File: config.mk
export PLATFORM = asap7
export DESIGN_NAME = midi_rx_parser
export DESIGN_NICKNAME = d
export VERILOG_FILES = /design/src/rtl/midi_rx_parser.sv
export SDC_FILE = /design/constraint.sdc
export NUM_CORES = 1
export LEC_CHECK = 0
export BUFFER_PORTS_ARGS = -buffer_cell BUFx2_ASAP7_75t_R
export CORE_MARGIN = 1
export CORE_UTILIZATION = 40
export CORNER = TC
export CTS_CLUSTER_SIZE = 10
export DETAILED_ROUTE_END_ITERATION = 7
export SYNTH_ARGS = -nofsm -noshare
export SYNTH_HDL_FRONTEND = slang
export SYNTH_SLANG_ARGS = --single-unit
File: constraint.sdc
# times in ps, capacitances in fF
create_clock -name clk -period 370 [get_ports clk]
set_input_delay 18.5 -clock clk [delete_from_list [all_inputs] [get_ports clk]]
set_output_delay 18.5 -clock clk [all_outputs]
set_load 5 [all_outputs]
File: src/rtl/midi_rx_parser.sv
// MIDI serial receiver (8N1) with a monophonic, last-note-priority note parser.
// Handles running status and interleaved real-time bytes on one selected channel.
module midi_rx_parser #(
  parameter int CLK_HZ  = 12_000_000,
  parameter int BAUD    = 31250,
  parameter int CHANNEL = 0
) (
  input  logic       clk,
  input  logic       rst_n,
  input  logic       midi_rx,
  output logic [7:0] midi_data,
  output logic       midi_valid,
  output logic [7:0] amplitude,
  output logic [7:0] rx_byte,
  output logic       rx_strobe,
  output logic       frame_err
);

  localparam int CLKS_PER_BIT = CLK_HZ / BAUD;
  localparam int CW = $clog2(CLKS_PER_BIT) + 1;
  localparam logic [CW-1:0] FULL_LOAD = CW'(CLKS_PER_BIT - 1);
  localparam logic [CW-1:0] HALF_LOAD = CW'(CLKS_PER_BIT / 2 - 1);
  localparam logic [3:0] CH = 4'(CHANNEL);

  typedef enum logic [1:0] {U_IDLE, U_START, U_DATA, U_STOP} uart_state_t;
  typedef enum logic [1:0] {WAIT_STATUS, WAIT_NOTE, WAIT_VEL} parse_state_t;

  uart_state_t  u_state, u_next;
  parse_state_t p_state, p_next;

  logic          rx_meta, rx_sync;
  logic [CW-1:0] baud_cnt;
  logic [2:0]    bit_idx;
  logic [7:0]    shreg;
  logic          break_wait;
  logic          tick;
  logic [6:0]    note;
  logic          note_on;
  logic          is_rt, is_voice;

  always_ff @(posedge clk) begin
    if (!rst_n) begin
      rx_meta <= 1'b1;
      rx_sync <= 1'b1;
    end else begin
      rx_meta <= midi_rx;
      rx_sync <= rx_meta;
    end
  end

  assign tick = (baud_cnt == '0);

  always_ff @(posedge clk) begin
    if (!rst_n) u_state <= U_IDLE;
    else        u_state <= u_next;
  end

  // After a bad stop bit the line may sit low (break); stay in STOP until it returns high.
  always_comb begin
    u_next = u_state;
    case (u_state)
      U_IDLE:  if (!rx_sync) u_next = U_START;
      U_START: if (tick) u_next = rx_sync ? U_IDLE : U_DATA;
      U_DATA:  if (tick && bit_idx == 3'd7) u_next = U_STOP;
      U_STOP: begin
        if (break_wait) begin
          if (rx_sync) u_next = U_IDLE;
        end else if (tick && rx_sync) begin
          u_next = U_IDLE;
        end
      end
      default: u_next = U_IDLE;
    endcase
  end

  always_ff @(posedge clk) begin
    if (!rst_n) begin
      baud_cnt   <= '0;
      bit_idx    <= '0;
      shreg      <= '0;
      break_wait <= 1'b0;
      rx_byte    <= '0;
      rx_strobe  <= 1'b0;
      frame_err  <= 1'b0;
    end else begin
      rx_strobe <= 1'b0;
      frame_err <= 1'b0;
      case (u_state)
        U_IDLE: begin
          baud_cnt   <= HALF_LOAD;
          bit_idx    <= '0;
          break_wait <= 1'b0;
        end
        U_START: begin
          if (tick) baud_cnt <= FULL_LOAD;
          else      baud_cnt <= baud_cnt - CW'(1);
        end
        U_DATA: begin
          if (tick) begin
            shreg    <= {rx_sync, shreg[7:1]};
            bit_idx  <= bit_idx + 3'd1;
            baud_cnt <= FULL_LOAD;
          end else begin
            baud_cnt <= baud_cnt - CW'(1);
          end
        end
        U_STOP: begin
          if (!break_wait) begin
            if (tick) begin
              if (rx_sync) begin
                rx_byte   <= shreg;
                rx_strobe <= 1'b1;
              end else begin
                frame_err  <= 1'b1;
                break_wait <= 1'b1;
              end
            end else begin
              baud_cnt <= baud_cnt - CW'(1);
            end
          end
        end
        default: ;
      endcase
    end
  end

  assign is_rt    = (rx_byte[7:3] == 5'b11111);
  assign is_voice = (rx_byte[7:5] == 3'b100) && (rx_byte[3:0] == CH);

  always_ff @(posedge clk) begin
    if (!rst_n) p_state <= WAIT_STATUS;
    else        p_state <= p_next;
  end

  // WAIT_STATUS doubles as "no running status"; any non-real-time status byte restarts the message.
  always_comb begin
    p_next = p_state;
    if (rx_strobe) begin
      if (rx_byte[7]) begin
        if (!is_rt) p_next = is_voice ? WAIT_NOTE : WAIT_STATUS;
      end else begin
        case (p_state)
          WAIT_NOTE: p_next = WAIT_VEL;
          WAIT_VEL:  p_next = WAIT_NOTE;
          default:   p_next = p_state;
        endcase
      end
    end
  end

  always_ff @(posedge clk) begin
    if (!rst_n) begin
      note       <= '0;
      note_on    <= 1'b0;
      midi_data  <= '0;
      midi_valid <= 1'b0;
      amplitude  <= '0;
    end else if (rx_strobe) begin
      if (rx_byte[7]) begin
        if (is_voice) note_on <= rx_byte[4];
      end else if (p_state == WAIT_NOTE) begin
        note <= rx_byte[6:0];
      end else if (p_state == WAIT_VEL) begin
        if (note_on && rx_byte[6:0] != 7'd0) begin
          midi_data  <= {1'b0, note};
          amplitude  <= {rx_byte[6:0], 1'b0};
          midi_valid <= 1'b1;
        end else if (midi_valid && {1'b0, note} == midi_data) begin
          midi_valid <= 1'b0;
        end
      end
    end
  end

endmodule

; ---- After elaboration in Yosys (flattened, before gate mapping)
; Cells that the tools add are included.
[totals]
ram_bits = 0
n_memories = 0
regBits = 61
rom_bits = 0
input_bits = 3
wordCells = 93
latch_bits = 0
output_inout_bits = 27
[op_classes]
eq_ne = 18
order_cmp = 0
n_mux = 25
reduce_logical = 26
div = 0
n_mul = 0
shifts = 0
n_bitwise = 6
add_sub_neg = 2
[ops]
columns = op, n
row1 = $mux 10, 3
row2 = $pmux 10 s3, 1
row3 = $mux 2, 9
row4 = $reduce_and 5->1, 3
row5 = $ne 2x2->1 const B, 7
row6 = $logic_not 10->1, 1
row7 = $sub 10x1->10 const B, 1
row8 = $reduce_and 3->1, 3
row9 = $pmux 2 s4, 1
row10 = $eq 7x7->1, 1
row11 = $mux 1, 7
row12 = $reduce_bool 7->1, 1
row13 = $eq 2x2->1 const B, 3
row14 = $eq 3x3->1 const B, 2
row15 = $ne 3x3->1 const B, 2
row16 = $not 1->1, 6
row17 = $pmux 3 s2, 1
row18 = $reduce_and 2->1, 3
row19 = $reduce_bool 2->1, 3
row20 = $eq 5x5->1 const B, 1
row21 = $logic_and 1x1->1, 5
row22 = $eq 2x1->1 const B, 2
row23 = $logic_not 4->1, 1
row24 = $pmux 2 s2, 1
row25 = 9 further kinds, 9

; ---- Depth between registers and ports, before layout
; Gate-level depths: netlist (run 1).
[logic_depth]
word_depth = 5
mapped_depth = 7
ltp_nobuf = 5

; ---- Worst setup path before layout (run 1)
; No wires, ideal clock.
[synth_timing]
path_kind = reg2reg
start = reg rx_byte[7]
end = reg midi_valid
t_arrival_ps = 270.1
required_time_ps = 352.9
n_path_buf = 1
setup_ps = 17.1
path_slack_ps = 82.8
path_stages_with_launch = 7
synth_period_minus_slack_ps = 287.2
cell_sequence = DFFHQNx1 > INVx5 > OR5x1 > AOI21x1 > BUFx6f > AO21x1 > AND2x2
[synth_between]
elab_chain_cells = 2
[synth_lines]
columns = item, line_no
row1 = start: declaration, 14  ; output logic [7:0] rx_byte,
row2 = start signal: assignment, 111  ; rx_byte <= shreg;
row3 = $not 1->1 (no source line), -
row4 = $reduce_and 5->1 (no source line), -
row5 = end signal: assignment, 156  ; midi_valid <= 1'b0;
row6 = end signal: assignment, 167  ; midi_valid <= 1'b1;
row7 = end signal: assignment, 169  ; midi_valid <= 1'b0;
row8 = end: declaration, 12  ; output logic midi_valid,
; No other way between the ends.
; A chain may end at the register's enable or synchronous reset.

; ---- Worst setup path in the final report (run 1)
[layout_timing]
start = reg baud_cnt[7]
end = reg rx_byte[2]
[layout_between]
elab_chain_cells = 2
[layout_lines]
columns = item, line_no
row1 = start: declaration, 32  ; logic [CW-1:0] baud_cnt;
row2 = start signal: assignment, 96  ; else baud_cnt <= baud_cnt - CW'(1);
row3 = start signal: assignment, 104  ; baud_cnt <= baud_cnt - CW'(1);
row4 = start signal: assignment, 118  ; baud_cnt <= baud_cnt - CW'(1);
row5 = $logic_not 10->1, 51  ; assign tick = (baud_cnt == '0);
row6 = $reduce_and 4->1 (no source line), -
; No other way between the ends.

==> results.py, run 1 <==
metrics = {
    "worst_setup_path": {
        "worstReg2RegStart": "baud_cnt[7]",
        "crit_fanout": 16,
        "r2r_slack_ps": 58,
        "critPathCaptureType": "register",
        "r2r_end": "rx_byte[2]",
        "r2r_cells": 5,
        "crit_type": "register to register",
        "cp.required_ps": 418,
        "critPathLaunch": "baud_cnt[7]",
        "start_kind": "register",
        "worst_ep_arrival_time_ps": 360,
    },
    "place": {
        "portBuffers": 27,
        "hpwl_um": 456,
        "place_congestion": 0.503,
    },
    "power": {
        "p_total_uw": 398,
        "p_sw_frac": 0.228,
        "p_leak_uw": 0.0447,
        "pwr-share-seq": 0.511,
        "powerDensity_mw_per_mm2": 8670,
        "clock_power_share": 0.420,
        "p_sw_uw": 90.9,
        "p_int_uw": 307,
        "irDropWorstVdd_uv": 3040,
        "pwr-share-comb": 0.069,
    },
    "status": {
        "outcome": "completed",
    },
    "yosys": {
        "synth_cell_types": 28,
        "synth_compound_area_frac": 0.219,
        "syn_area_um2": 40.9,
        "netlist.area_leader.share": 0.435,
        "synth-xor-area-share": 0.0353,
        "yosys.area_share.adder": 0,
        "synth-seq-cells": 61,
        "synth_flop_cell": "DFFHQNx1",
        "synth_most_common_cell": "DFFHQNx1",
        "yosysSeqAreaShare": 0.435,
        "synth_cells": 316,
        "synth_top_cell_by_area": "DFFHQNx1",
        "synth_comb_area_leader": "compound AO/OA/AOI/OAI gates",
        "synth_common_cells": "61 x DFFHQNx1, 49 x INVx1, 44 x NAND2x1, 42 x OA211x2, 15 x BUFx2",
        "synth_simple_gate_area_frac": 0.218,
        "yosys_warnings": 1,
        "ys_async_sr_fraction": 0,
        "synthTopCellsByArea": "DFFHQNx1 43%, OA211x2 12%, NAND2x1 9.4%, INVx1 5.2%, XOR2x2 3.1%",
        "synth_area_per_cell_um2": 0.129,
    },
    "worst_hold_path": {
        "hold_start": "midi_rx",
        "min_delay_path_depth": 4,
        "holdPathEnd": "rx_meta",
        "min_path_type": "input pin to register",
    },
    "cells_and_area": {
        "n_antenna_cell": 0,
        "drive_above_1_share": 0.357,
        "final_nets": 343,
        "syn_to_final_growth_pct": 12.2,
    },
    "sta": {
        "worstMarginPinSlew_ps": 194,
        "finalCriticalPeriod_ps": 312,
        "fin_skew_ps": 5.49,
        "hold_violations": 0,
        "finalCritPeriodShare": 0.843,
        "fin_setup_tns_ps": 0,
        "rsz0062_at_grt": "false",
        "finalSetupViolCount": 0,
        "relSlewSlack": 0.395,
        "timing.fmax_ghz": 3.21,
        "slew_violations": 0,
    },
    "grt": {
        "grt_overflow": 0,
        "m3_usage": 0.109,
        "grt_max_degree": 61,
        "first_global_vias": 2535,
        "grt_busiest_layer": "M2",
        "grt_pass1_wl_um": 1120,
        "gr-usage-all-layers": 0.0580,
        "grt_use_m4": 0.0203,
        "grt_use_m2": 0.130,
    },
    "route": {
        "post_drt_wl_per_cell_um": 1.59,
        "antenna_left": 0,
        "drc": 0,
        "num_vias": 2692,
        "drtIter0Drc": 87,
        "drtPass1Iterations": 4,
        "dr_wl_m4_um": 37,
        "routed_wirelength_um": 668,
        "avgViaCountPerCell": 6.42,
        "wl_m2_um": 287,
        "dr_wl_m3_um": 319,
    },
    "clock_tree": {
        "clockRootBuffer": "BUFx2",
        "cts_buffers": 9,
        "clk_pin_slew_ps": 32,
        "cts_buffer_depth": 2,
        "cts_setup_buffers": 0,
        "cts_max_level": 3,
        "clk_latency_ps": 62,
        "cts_sinks": 61,
        "cts_tree": "built",
    },
    "floorplan": {
        "initial_core_util": 0.408,
        "dieWidth_um": 12.1,
        "core_area_um2": 100,
        "die_h_um": 12.1,
        "fp-row-count": 37,
        "io_pins": 30,
        "dieArea_um2": 147,
    },
    "job": {
        "cap_violations": 0,
    },
}
area by class of cell:
type                    count  area, um2
well taps                  74       2.16
clock buffers              16       2.01
flip-flops and latches     61       17.8
inverters                  50       2.25
fillers                   511       54.4
multi-input cells         185       19.3
tie cells                   2     0.0875
repair buffers             31       2.29
metrics by stage:
stage	instance area (um2)	std cells	hold slack, ps	utilization	setup slack, ps
global route	45.9	419	0.217	0.458	48.0
global placement	43.8	401	45.0	0.436	68.9
detailed placement	43.8	401	45.2	0.436	63.8
finish	45.9	419	7.58	0.458	58.2
CTS	45.9	419	4.60	0.458	60.3
floorplan	41.0	317	28.6	-	82.8
timing repair:
| item | 4_1_cts | 5_1_grt |
|---|---|---|
| endpoints found under the setup margin | 0 | 0 |
| gates resized for setup | 0 | 0 |
| hold endpoints to repair | 1 | 0 |
| hold buffers | 2 | 0 |
registers in the layout, indices dropped and copies added (netlist names):
signal	flops
frame_err	1
rx_byte	8
midi_valid	1
rx_sync	1
baud_cnt	10
note	7
amplitude	7
bit_idx	3
p_state	2
shreg	8
rx_strobe	1
rx_meta	1
midi_data	7
note_on	1
u_state	2
break_wait	1
critical path, cell delays in order, from the launching register on:
cell and delay (ps):
DFFHQNx1 74, AND3x1 49, NAND3x1 24, OR4x1 90, NAND2x1 27, OA211x2 30
cell families after synthesis:
logic type	after synthesis
flops	61
xor+xnor	9
other cells	1
compound gates	81
simple gates	95
buf+inv	69
worst max path at each step:
stage / slack [ps] / endpoint / cells past startpoint
2_1_floorplan: 83 / midi_valid / 6
3_3_place_gp: 69 / rx_byte[1] / 5
3_5_place_dp: 64 / rx_byte[2] / 5
4_1_cts: 60 / rx_byte[2] / 5
5_1_grt: 48 / rx_byte[0] / 5
6_report: 58 / rx_byte[2] / 5
layout by cell type (no fill, tap or decap), drive strengths merged:
cell type  instances
OR4                6
AND5               5
OA21              11
NAND3              1
TIELO              2
INV               50
DFFHQN            61
OR2                3
AND2               9
AO32               4
XNOR2              1
AO21              12
OR3                7
AND3               8
NAND2             44
BUF               47
AO22               1
OAI21              5
XOR2               8
AOI21              6
NOR2               5
AND4               4
OR5                3
OA211             42
routing by layer:
| layer | share of wire | up-vias |
|---|---|---|
| M1 | - | 1119 |
| M2 | 0.43 | 1444 |
| M3 | 0.48 | 101 |
| M4 | 0.055 | 28 |
| M5 | 0.036 | 0 |
| M6 | 0 | 0 |
| M7 | 0 | - |
power groups by stage:
| stage | sequential, uW | combinational, uW | clock [uW] |
|---|---|---|---|
| detailed placement | 212 | 26.9 | 0 |
| floorplan | 209 | 28.2 | 0 |
| finish | 203 | 27.3 | 167 |
| CTS | 203 | 27.4 | 170 |
| global route | 204 | 28.7 | 177 |
| global placement | 212 | 27.1 | 0 |
Note: power is estimated with default switching activity, not from simulation.
==> run 2: changes to the inputs <==
==> constraint.sdc (replaced) <==
# times in ps, capacitances in fF
create_clock -name clk -period 314 [get_ports clk]
set_input_delay 15.7 -clock clk [delete_from_list [all_inputs] [get_ports clk]]
set_output_delay 15.7 -clock clk [all_outputs]
set_load 5 [all_outputs]
==> results.py, run 2 (synthesized netlist as in run 1, its figures left out) <==
metrics = {
    "cells_and_area": {
        "largest_register_ffs": 10,
        "seq_area_um2": 17.8,
        "n_antenna_cell": 0,
        "finalNonFillerCells": 423,
        "drive_above_1_share": 0.364,
        "multi_input_area_um2": 19.3,
        "reg_top3": "baud_cnt (10), rx_byte (8), shreg (8)",
        "syn_to_final_growth_pct": 12.9,
        "regMostFlops": "baud_cnt",
        "final_nets": 348,
        "nFillCells": 513,
        "final_cell_mix": "61 x DFFHQNx1, 49 x INVx1, 44 x NAND2x1",
        "final_common_cell": "DFFHQNx1",
    },
    "grt": {
        "grt_pass1_wl_um": 1150,
        "first_global_vias": 2567,
        "grt_max_degree": 61,
        "grt_overflow": 0,
        "gr-usage-all-layers": 0.0591,
    },
    "sta": {
        "finalCritPeriodShare": 0.912,
        "finalCriticalPeriod_ps": 286,
        "rsz0062_at_grt": "false",
        "fin_skew_ps": 6.30,
        "hold_violations": 0,
        "fin_setup_tns_ps": 0,
        "timing.fmax_ghz": 3.49,
        "worstMarginPinSlew_ps": 188,
        "slew_violations": 0,
        "relSlewSlack": 0.411,
        "finalSetupViolCount": 0,
    },
    "worst_setup_path": {
        "worst-path-buf-inv": 1,
        "path_delay_family": "simple AND/OR/NAND/NOR gates",
        "crit_type": "register to register",
        "worst_ep_arrival_time_ps": 334,
        "cp_slowest_stage_delay_ps": 69,
        "crit_fanout": 16,
        "start_kind": "register",
        "crit_path_cell_trace": "AND5x2 -> NAND3x1 -> OR4x1 -> BUFx3 -> NAND2x1 -> OA211x2",
        "critPathCaptureType": "register",
        "crit_slowest_cell": "DFFHQNx1",
        "cp.required_ps": 361,
    },
    "status": {
        "outcome": "completed",
    },
    "clock_tree": {
        "clockRootBuffer": "BUFx2",
        "cts_buffers": 9,
        "clk_pin_slew_ps": 31,
        "cts_buffer_depth": 2,
        "post_cts_resized": 0,
        "cts_sinks": 61,
        "cts_tree": "built",
        "cts_max_level": 3,
        "clk_latency_ps": 62,
    },
    "route": {
        "drtPass1Iterations": 4,
        "routed_wirelength_um": 680,
        "drc": 0,
        "antenna_left": 0,
        "post_drt_wl_per_cell_um": 1.61,
        "dr_wl_m3_um": 318,
        "dr_wl_m4_um": 38,
        "wl_m2_um": 302,
        "num_vias": 2721,
        "avgViaCountPerCell": 6.43,
        "drtIter0Drc": 88,
    },
    "floorplan": {
        "die_h_um": 12.1,
        "initial_core_util": 0.408,
        "io_pins": 30,
        "fp-row-count": 37,
        "core_area_um2": 100,
        "dieWidth_um": 12.1,
        "dieArea_um2": 147,
    },
    "power": {
        "p_int_uw": 348,
        "p_leak_uw": 0.0453,
        "p_sw_frac": 0.237,
        "pwr-share-seq": 0.520,
        "pwr-share-comb": 0.079,
        "p_sw_uw": 108,
        "clock_power_share": 0.401,
        "powerDensity_mw_per_mm2": 9880,
        "irDropWorstVdd_uv": 3260,
    },
    "place": {
        "portBuffers": 27,
        "place_congestion": 0.511,
        "dp.cells": 405,
        "hpwl_um": 461,
    },
    "job": {
        "cap_violations": 0,
    },
    "worst_hold_path": {
        "min_path_type": "input pin to register",
    },
}
## run 2: changes by cell type in the layout (fill, tap and decap cells not counted), sizes merged
cell / delta
BUF: +3
INV: +1
## run 2: what timing repair did
item / CTS / global route
endpoints found under the hold margin: 1 / 1
hold buffers: 2 / 1
setup buffers: 0 / 0
## run 2: path summary, 6_finish.rpt
| check | cells after the start | start | to | slack [ps] |
|---|---|---|---|---|
| max | 6 | baud_cnt[2] | rx_byte[0] | 28 |
| min | 5 | midi_rx | rx_meta | 22 |
| max reg2reg | 6 | baud_cnt[2] | rx_byte[0] | 28 |
| min reg2reg | 1 | rx_meta | rx_sync | 45 |
## run 2: metrics by stage
step	power, uW	cell area, um2	worst slack (ps)	utilization	hold slack, ps
CTS	459	46.1	32.2	0.460	1.66
global route	469	46.2	18.6	0.460	16.7
finish	456	46.2	27.8	0.460	22.2
global placement	283	44.2	38.6	0.440	42.1
detailed placement	283	44.2	36.3	0.440	42.3
floorplan	280	41.0	26.8	-	25.8
## run 2: metal layers
metal	part of all wire	track usage
M4	0.056	0.0219
M2	0.44	0.139
M3	0.47	0.108
M5	0.031	0.0221
M6	0	0
M7	0	0
## run 2: power groups by stage
stage                     Combinational, uW  Sequential [uW]  Clock, uW
final                                  36.1              237        183
after global routing                   38.2              238        193
after CTS                              35.9              237        185
after detailed placement               35.3              248          0
after global placement                 35.4              247          0
after floorplan                        33.2              247          0
## run 2: area by class of cell
type                       count  share of cell area
sequential                    61               0.385
multi-input combinational    185               0.419
tap                           74              0.0467
clock inverter                 1             0.00158
clock buffer                  14              0.0376
tie                            2             0.00189
timing repair buffer          36              0.0600
inverter                      50              0.0486
## run 2: worst min-delay path, cell delays in order
cell and delay [ps]:
BUFx2 15, BUFx2 17, BUFx2 17, BUFx2 17, OR2x2 21
==> run 3: changes to the inputs <==
--- a/config.mk
+++ b/config.mk
@@ -6,11 +6,14 @@
 export NUM_CORES = 1
 export LEC_CHECK = 0
 export BUFFER_PORTS_ARGS = -buffer_cell BUFx2_ASAP7_75t_R
+export CORE_ASPECT_RATIO = 2
 export CORE_MARGIN = 1
 export CORE_UTILIZATION = 40
 export CORNER = TC
 export CTS_CLUSTER_SIZE = 10
 export DETAILED_ROUTE_END_ITERATION = 7
+export SETUP_SLACK_MARGIN = 50.0
+export SKIP_CTS_REPAIR_TIMING = 1
 export SYNTH_ARGS = -nofsm -noshare
 export SYNTH_HDL_FRONTEND = slang
 export SYNTH_SLANG_ARGS = --single-unit
==> results.py, run 3 (synthesized netlist as in run 1, its figures left out) <==
metrics = {
    "clock_tree": {
        "clk_latency_ps": 63,
        "clockRootBuffer": "BUFx4",
        "cts_buffer_depth": 2,
        "cts_tree": "built",
        "cts_sinks": 61,
        "cts_buffers": 9,
        "clk_pin_slew_ps": 22,
        "cts_max_level": 3,
    },
    "cells_and_area": {
        "regMostFlops": "baud_cnt",
        "largest_register_ffs": 10,
        "final_common_cell": "DFFHQNx1",
        "final_cell_mix": "58 x DFFHQNx1, 49 x INVx1, 44 x NAND2x1",
        "n_antenna_cell": 0,
        "syn_to_final_growth_pct": 18.3,
        "drive_above_1_share": 0.394,
        "finalNonFillerCells": 459,
        "final_nets": 353,
        "reg_top3": "baud_cnt (10), rx_byte (8), shreg (8)",
        "final_area_um2": 48.4,
    },
    "floorplan": {
        "fp-row-count": 52,
        "die_h_um": 16.3,
        "initial_core_util": 0.412,
        "core_area_um2": 99.3,
        "dieWidth_um": 9.15,
        "io_pins": 30,
        "dieArea_um2": 149,
    },
    "worst_setup_path": {
        "crit_fanout": 16,
        "crit_type": "register to register",
        "crit_slowest_cell": "DFFHQNx1",
        "cp.required_ps": 365,
        "cp_slowest_stage_delay_ps": 66,
        "critPathCaptureType": "register",
        "worst-path-buf-inv": 1,
        "start_kind": "register",
        "path_delay_family": "simple AND/OR/NAND/NOR gates",
        "crit_path_cell_trace": "AND5x2 -> NAND3x2 -> OR4x1 -> BUFx6f -> NAND2x1 -> OA211x2",
        "worst_ep_arrival_time_ps": 322,
    },
    "grt": {
        "first_global_vias": 2579,
        "grt_max_degree": 61,
        "grt_pass1_wl_um": 1190,
        "grt_overflow": 0,
        "gr-usage-all-layers": 0.0619,
    },
    "sta": {
        "timing.fmax_ghz": 3.69,
        "worstMarginPinSlew_ps": 188,
        "fin_skew_ps": 3.73,
        "fin_setup_tns_ps": 0,
        "hold_violations": 0,
        "finalSetupViolCount": 0,
        "relSlewSlack": 0.412,
        "finalCriticalPeriod_ps": 271,
        "rsz0062_at_grt": "true",
        "finalCritPeriodShare": 0.862,
        "slew_violations": 0,
    },
    "place": {
        "placed_area_um2": 45.3,
        "place_congestion": 0.517,
        "portBuffers": 27,
        "dp.cells": 436,
        "hpwl_um": 521,
    },
    "power": {
        "powerDensity_mw_per_mm2": 10100,
        "p_leak_uw": 0.0477,
        "irDropWorstVdd_uv": 2600,
    },
    "job": {
        "cap_violations": 0,
    },
    "route": {
        "antenna_left": 0,
        "avgViaCountPerCell": 5.96,
        "num_vias": 2735,
        "routed_wirelength_um": 728,
        "drc": 0,
        "post_drt_wl_per_cell_um": 1.59,
        "drtIter0Drc": 17,
        "drtPass1Iterations": 4,
    },
    "status": {
        "outcome": "completed",
    },
    "worst_hold_path": {
        "min_path_type": "input pin to register",
    },
}
[run 3: cell count changes in the layout (fill, tap and decap cells not counted), sizes merged]
| cell | change |
|---|---|
| BUF | +4 |
| INV | +2 |
[run 3: per-layer routing]
layer	track usage	vias up	part of all wire	routed length, um
M4	0.0172	28	0.045	33
M2	0.114	1455	0.36	259
M6	0	0	0	0
M7	0	-	0	0
M5	0.0293	0	0.040	29
M3	0.139	114	0.56	406
M1	-	1138	-	-
[run 3: where the power goes]
part           leakage (uW)  total [uW]  switching [uW]  internal, uW
clock               0.00282         211            91.2           120
combinational        0.0313        39.1            21.2          17.9
sequential           0.0136         238            5.17           233
[run 3: tightest hold or removal path: stages]
cell	delay (ps)
BUFx2	15
BUFx2	17
BUFx2	17
OR2x2	21
[run 3: stage by stage]
step / hold slack, ps / power [uW] / setup slack [ps] / util
global route: 5.20 / 501 / 37.4 / 0.487
detailed placement: 42.7 / 284 / 29.0 / 0.456
floorplan: 25.8 / 281 / 34.6 / -
global placement: 42.3 / 284 / 34.3 / 0.456
CTS: -27.1 / 488 / 29.9 / 0.477
finish: 7.79 / 488 / 43.4 / 0.487
[run 3: final timing paths]
check / start / to / slack (ps) / cells after the start
min: midi_rx / rx_meta / 8 / 4
max: baud_cnt[2] / rx_byte[0] / 43 / 6
max reg2reg: baud_cnt[2] / rx_byte[0] / 43 / 6
min reg2reg: rx_meta / rx_sync / 44 / 1
[run 3: cell type report]
class                      count  area (um2)
tie                            2      0.0875
clock inverter                 3       0.248
fill                         523        50.9
tap                          104        3.03
timing repair buffer          41        3.40
multi-input combinational    185        19.7
inverter                      50        2.25
sequential                    61        17.8
clock buffer                  13        1.88
